--- config.mk ---
export PLATFORM = ihp-sg13g2
export DESIGN_NAME = pipe_csel_addsub
export DESIGN_NICKNAME = d
export VERILOG_FILES = /design/src/rtl/cseladd_pkg.sv /design/src/rtl/csel_block.sv /design/src/rtl/pipe_csel_addsub.sv
export SDC_FILE = /design/constraint.sdc
export NUM_CORES = 1
export LEC_CHECK = 0
export ABC_CLOCK_PERIOD_IN_PS = 5400
export BUFFER_PORTS_ARGS = -buffer_cell sg13g2_buf_2
export CAP_MARGIN = 20
export CORE_UTILIZATION = 28
export CTS_BUF_LIST = sg13g2_buf_2 sg13g2_buf_4 sg13g2_buf_8
export DETAILED_ROUTE_END_ITERATION = 12
export GPL_TIMING_DRIVEN = 0
export HOLD_SLACK_MARGIN = 0.05
export SLEW_MARGIN = 20
export SYNTH_ARGS = -nofsm -noshare
export SYNTH_HDL_FRONTEND = slang
export SYNTH_SLANG_ARGS = --single-unit
--- constraint.sdc ---
create_clock -name clk -period 5.4 [get_ports clk]
set_clock_uncertainty 0.2 [all_clocks]
set_input_delay 0.81 -clock clk [delete_from_list [all_inputs] [get_ports clk]]
set_output_delay 0.81 -clock clk [all_outputs]
set_load 0.02 [all_outputs]
--- src/rtl/cseladd_pkg.sv ---
`default_nettype none
// ============================================================================
// Module   : cseladd_pkg
// Brief    : Shared constants, stage-count helper and stage record for the
//            pipelined carry-select adder/subtractor.
// Revision : 1.0 - initial release
// ============================================================================
package cseladd_pkg;

  localparam int unsigned DEF_N = 32;
  localparam int unsigned DEF_B = 8;

  function automatic int unsigned calc_stages(input int unsigned n, input int unsigned b);
    return n / b;
  endfunction

  localparam int unsigned DEF_L = calc_stages(DEF_N, DEF_B);

  typedef struct packed {
    logic             valid;
    logic             carry;
    logic [DEF_N-1:0] psum;
  } stage_rec_t;

endpackage
`default_nettype wire

--- src/rtl/csel_block.sv ---
`default_nettype none
// ============================================================================
// Module   : csel_block
// Brief    : Combinational B-bit carry-select block (both carry-in cases
//            precomputed, incoming carry picks one).
// Revision : 1.0 - initial release
// ============================================================================
module csel_block #(
  parameter int unsigned B = 8
) (
  input  logic [B-1:0] a_i,
  input  logic [B-1:0] b_i,
  input  logic         cin_i,
  output logic [B-1:0] sum_o,
  output logic         cout_o,
  output logic         cmsb_o
);

  logic [B:0] w_sum0;
  logic [B:0] w_sum1;

  assign w_sum0 = {1'b0, a_i} + {1'b0, b_i};
  assign w_sum1 = {1'b0, a_i} + {1'b0, b_i} + {{B{1'b0}}, 1'b1};

  assign {cout_o, sum_o} = cin_i ? w_sum1 : w_sum0;

  // Carry into the MSB recovered from the MSB half-sum identity.
  assign cmsb_o = sum_o[B-1] ^ a_i[B-1] ^ b_i[B-1];

endmodule
`default_nettype wire

--- src/rtl/pipe_csel_addsub.sv ---
`default_nettype none
// ============================================================================
// Module   : pipe_csel_addsub
// Brief    : N-bit add/subtract pipelined as N/B carry-select stages with a
//            global-stall valid/ready handshake.
// Revision : 1.0 - initial release
// ============================================================================
module pipe_csel_addsub
  import cseladd_pkg::*;
#(
  parameter int unsigned N = DEF_N,
  parameter int unsigned B = DEF_B
) (
  input  logic         clk,
  input  logic         rst,
  input  logic         in_valid,
  output logic         in_ready,
  input  logic [N-1:0] a,
  input  logic [N-1:0] b,
  input  logic         cin,
  input  logic         sub,
  output logic         out_valid,
  input  logic         out_ready,
  output logic [N-1:0] sum,
  output logic         cout,
  output logic         ovf
);

  localparam int unsigned L = calc_stages(N, B);

  if ((N % B) != 0) begin : g_width_check
    $error("pipe_csel_addsub: N must be a multiple of B");
  end

  typedef struct packed {
    logic         valid;
    logic         carry;
    logic         cmsb;
    logic [N-1:0] psum;
    logic [N-1:0] opa;
    logic [N-1:0] opb;
  } stage_t;

  stage_t stage_q [L];
  stage_t stage_d [L];
  stage_t w_src   [L];

  logic [L-1:0][B-1:0] w_blk_sum;
  logic [L-1:0]        w_blk_cout;
  logic [L-1:0]        w_blk_cmsb;
  logic                w_adv;

  assign w_adv    = out_ready || !out_valid;
  assign in_ready = w_adv;

  // Stage 0 takes the live operands; subtraction becomes a + ~b + 1.
  always_comb begin
    w_src[0].valid = in_valid;
    w_src[0].carry = sub ? 1'b1 : cin;
    w_src[0].cmsb  = 1'b0;
    w_src[0].psum  = '0;
    w_src[0].opa   = a;
    w_src[0].opb   = sub ? ~b : b;
    for (int k = 1; k < int'(L); k++) begin
      w_src[k] = stage_q[k-1];
    end
  end

  for (genvar k = 0; k < int'(L); k++) begin : g_stage
    csel_block #(.B(B)) u_blk (
      .a_i    (w_src[k].opa[k*B +: B]),
      .b_i    (w_src[k].opb[k*B +: B]),
      .cin_i  (w_src[k].carry),
      .sum_o  (w_blk_sum[k]),
      .cout_o (w_blk_cout[k]),
      .cmsb_o (w_blk_cmsb[k])
    );
  end

  always_comb begin
    for (int k = 0; k < int'(L); k++) begin
      stage_d[k]              = w_src[k];
      stage_d[k].psum[k*B +: B] = w_blk_sum[k];
      stage_d[k].carry        = w_blk_cout[k];
      stage_d[k].cmsb         = w_blk_cmsb[k];
    end
  end

  always_ff @(posedge clk) begin
    for (int k = 0; k < int'(L); k++) begin
      if (rst) begin
        stage_q[k] <= '0;
      end else if (w_adv) begin
        stage_q[k] <= stage_d[k];
      end
    end
  end

  assign out_valid = stage_q[L-1].valid;
  assign sum       = stage_q[L-1].psum;
  assign cout      = stage_q[L-1].carry;
  assign ovf       = stage_q[L-1].carry ^ stage_q[L-1].cmsb;

endmodule
`default_nettype wire

# == Yosys cells after proc, flatten, opt, wreduce, memory -nomap -nowiden ==
# Memory sizes are Yosys's and may differ from the RTL's.
# Cells that the tools add are included.
# op_classes
add_sub_neg,8
multipliers,0
div_mod_pow,0
order_cmp,0
n_eq_ne,0
shift,0
n_mux,15
bitwise,14
reduce_logical,2
# ops
operator,n
2-to-1 mux 99 bit,4
adder 8 x 8 -> 9 bit,4
"adder 9 x 1 -> 9 bit, second input constant",4
2-to-1 mux 9 bit,4
2-to-1 mux 32 bit,1
inverter 32 bit,1
XOR 1 bit,9
2-to-1 mux 1 bit,6
bitwise OR 1 bit,4
logical NOT 1 bit,1
logical OR 1 bit,1
# word_totals
regBits,0
latch_bits,0
ram_bits,396
romBits,0
wordCells,40
memories,1
# memory_table
memory,depth,width,read_ports,rd_clocked_by_memory_dff,wr,line_no,text
stage_q,4,99,4,0,4,pipe_csel_addsub.sv:44,stage_t stage_q [L];

# == Longest topological paths before layout ==
# logic_depth
depth_word,8
depth_mapped,13
ltp_nobuf,10

# == Modules after synthesis ==
# Synthesis repeated with hierarchy kept, for this count alone.
# unflattened
cells_unflattened,1090
hier_area_um2,17755.6
# modules_own_cells
mod,instances,cells_each,area_per_inst_um2,seq_area_each_um2
pipe_csel_addsub,1,850,15114.0,9062.9
csel_block,4,60,660.4,0.0

# == Worst setup path before layout ==
# OpenSTA, ideal clock, no wires.
# synth_path
kind,input to register
from,input port b[0]
to,memory stage_q[0][70] (netlist bit)
setup_ns,0.124
arrival_ns,2.312
required_ns,5.076
slack_ns,2.764
path_stages,13
path_buffers,3
cell_sequence,buf_8 > nand3b_1 > and3_1 > a221oi_1 > buf_4 > or3_1 > buf_4 > a21oi_1 > nor4_2 > a21oi_2 > a221oi_1 > xor2_1 > a21oi_1
# synth_lines
item,line_no,text
start: declaration,pipe_csel_addsub.sv:19,"input logic [N-1:0] b,"
end: declaration,pipe_csel_addsub.sv:44,

# == Worst setup path after layout ==
# layout_path
from,input port out_ready
to,output port in_ready
# layout_via
elab_chain_cells,1
# layout_rtl
item,line_no,text
start: declaration,pipe_csel_addsub.sv:23,"input logic out_ready,"
logical OR 1 bit,pipe_csel_addsub.sv:53,assign w_adv = out_ready || !out_valid;
end: declaration,pipe_csel_addsub.sv:17,"output logic in_ready,"
# No other way between the ends.

==> run_results.csv <==
group,metric,value,unit
global_routing,grt_pass1_wl,62600,um
worst_setup_path,cp_num_buf_inv,8,
pwr,internal_power,2.73,mW
logic_synthesis,synth_seq_cells,185,
outcome,violations,"max-fanout violations",
pwr,p_comb_share,7.9,%
drt,avgRoutedWirePerCell,26.5,um
finish,finish.net_count,1647,
finish,stdcell_area,0.0219,sq mm
logic_synthesis,syn_avg_cell_area,15.2,sq um
timing,hold_viol_final,0,
clock_network,clkSinkCount,185,
finish,top_regs,"stage_q: 185 flops",
logic_synthesis,yosysSeqAreaShare,50.3,%
finish,multi_input_comb_area,0.00786,sq mm
placement,placedInstanceArea,0.0207,sq mm
finish,fin_cells,1582,
timing,setup_viol,0,
logic_synthesis,synthTopCellsByCount,"nand2_1, dfrbpq_1, a21oi_1, buf_1, nor2_1",
global_routing,grt_pass1_vias,8945,
placement,portBuffers,94,
worst_setup_path,critPathMaxFanout,8,
worst_setup_path,slowest_stage,"buf_1",
die,io_pins,106,
pwr,swShare,17.7,%
worst_setup_path,worst_path_largest_cell_delay,0.26,ns
placement,place.gp.congestion,0.505,
finish,area_delta_synth_final,21.4,%
logic_synthesis,synthCells,1182,
clock_network,cts_made_buffers,49,
pwr,p_seq_share,59.8,%
drt,drtIter0Drc,415,
global_routing,track_usage,6.57,%
logic_synthesis,synth_cell_type_count,36,
timing,grt_setup_unrepaired,"false",
timing,holdWs,0.0893,ns
clock_network,ctsResizeCount,0,
drt,num_vias,8730,
worst_setup_path,worstPathArrival,2.30,ns
drt,firstDrtPassIters,4,
drt,wl_metal2,21800,um
drt,wl,41900,um
timing,drv_fanout,1,
logic_synthesis,synth_area_leaders,"dfrbpq_1, nand2_1, a21oi_1",
global_routing,antenna_found_initial,1,
die,coreArea,0.0631,sq mm
logic_synthesis,synth_warnings,1,
worst_setup_path,cp-end-kind,"primary output",
clock_network,clockBufferDepth,3,
drt,drc,0,
timing,tns,0,ns
worst_setup_path,critPathTopFamily,"buffers and inverters",
die,row_count,66,
drt,dr_wl_metal3,18400,um
pwr,p_total,3.32,mW
drt,avgViaCountPerCell,5.52,
logic_synthesis,yosysMostFrequentCell,"nand2_1",
pwr,powerDensity,152,mW/mm^2
die,initial_core_util,28.5,%
finish,antenna_cells,0,
timing,fin_crit,3.31,ns
finish,drive_above_1_share,10.5,%
worst_setup_path,crit_chain,"buf_2, nor2b_1, buf_1, inv_1, buf_8, buf_1, buf_4, buf_1, buf_2",
drt,wl_metal4,1690,um
finish,fillers,4184,
clock_network,h-tree-depth,5,
timing,slew_headroom,84.7,%
pwr,clkPwrFrac,32.3,%
pwr,netSwitchingPower,590,uW
worst_setup_path,crit_required,4.39,ns
clock_network,cts_root_buf,"buf_8",
worst_setup_path,criticalPathCategory,"in -> out",
die,fp.dieH,289,um
pwr,leakagePower,2650,nW
die,taps,0,
timing,worst_pin_slew,0.384,ns
logic_synthesis,syn_area,0.0180,sq mm
finish,largest_reg_flops,185,
die,dieArea,0.0833,sq mm
timing,fmax,0.302,GHz
logic_synthesis,synth_top_area_share,50.3,%
global_routing,overflow,0,
global_routing,grt_max_degree,17,
clock_network,clk_latency,0.31,ns
clock_network,clk_pin_slew,0.03,ns
clock_network,holdBufCountCts,0,
clock_network,cts_tree,"done",
worst_setup_path,cp_common_cell,"buf_1",
placement,dp_hpwl,34300,um
finish,seqCellArea,0.00906,sq mm
worst_setup_path,start_kind,"primary input",
pwr,irDropWorstVdd,2760,uV
timing,slew_violations,0,
drt,antenna_left,0,
outcome,status,"complete, but fails checks",
finish,largest-register,"stage_q",
die,die_width,289,um
clock_network,cts_setup_buffers,0,
timing,min_period_over_period,61.4,%
logic_synthesis,yosysTopAreaCell,"dfrbpq_1",
job,drv_cap,0,
placement,dpl.cell_count,1526,
logic_synthesis,synthFlopType,"dfrbpq_1",
min_path,min_path_type,"reg -> reg",
[kinds of logic (layout without fill, tap and decap cells)]
logic type                after synthesis  in the layout  share of synthesized area (%)
AOI/OAI and AO/OA                     239            239                           12.6
xor gates and xnor gates               98             98                           7.90
buffers and inverters                 132            348                           5.98
DFF                                   185            185                           50.3
muxes                                   1              1                          0.101
other                                   1            185                         0.0403
and+or+nand+nor                       526            526                           23.1
[layout by cell type, fill, tap and decap left out, types with 39 or more instances in the layout]
cell type | synthesis | routed
a21oi_1 | 175 | 175
buf_1 | 103 | 169
buf_2 | 2 | 96
buf_8 | 4 | 53
dfrbpq_1 | 185 | 185
nand2_1 | 312 | 312
nor2_1 | 89 | 89
nor3_1 | 46 | 46
tiehi | 1 | 185
xnor2_1 | 39 | 39
xor2_1 | 59 | 59
[path summary, 6_finish.rpt]
kind | to | slack, ns | from | cells past startpoint
max | in_ready | 2.09 | out_ready | 9
min | stage_q[3][83] | 0.09 | stage_q[3][83] | 2
max reg2reg | stage_q[3][97] | 3.32 | stage_q[2][26] | 11
min reg2reg | stage_q[3][83] | 0.09 | stage_q[3][83] | 2
[cell type report]
cell class | count | area share, %
sequential | 185 | 41.4
multi-input combinational | 864 | 35.9
tie | 185 | 6.14
timing repair buffer | 160 | 6.09
clock buffer | 49 | 5.28
buffer | 119 | 4.60
inverter | 13 | 0.332
clock inverter | 7 | 0.174
[power by group through the flow]
stage	logic (mW)	registers (mW)	clock network [mW]
global route	0.294	2.00	1.14
global placement	0.245	2.00	0
detailed placement	0.259	2.01	0
CTS	0.261	1.99	1.08
floorplan	0.181	1.99	0
finish	0.262	1.99	1.07
[per-stage QoR]
step | util [%] | worst slack [ns]
2_1_floorplan | - | 2.76
5_1_grt | 34.7 | 1.99
4_1_cts | 34.7 | 2.09
3_5_place_dp | 32.8 | 2.09
3_3_place_gp | 32.0 | 2.56
6_report | 34.7 | 2.09
[worst min-delay path, cell delays in order (launching register included)]
cell      delay (ns)
dfrbpq_1        0.17
nand2_1         0.04
a21oi_1         0.05
[layer usage]
metal	GRT usage, %	vias to the layer above	part of all wire [%]
Metal4	0.419	2	4.0
Metal3	10.5	204	44
Metal5	0	-	0.076
Metal1	-	4607	-
Metal2	16.0	3917	52
(Power assumes the default switching activity.)
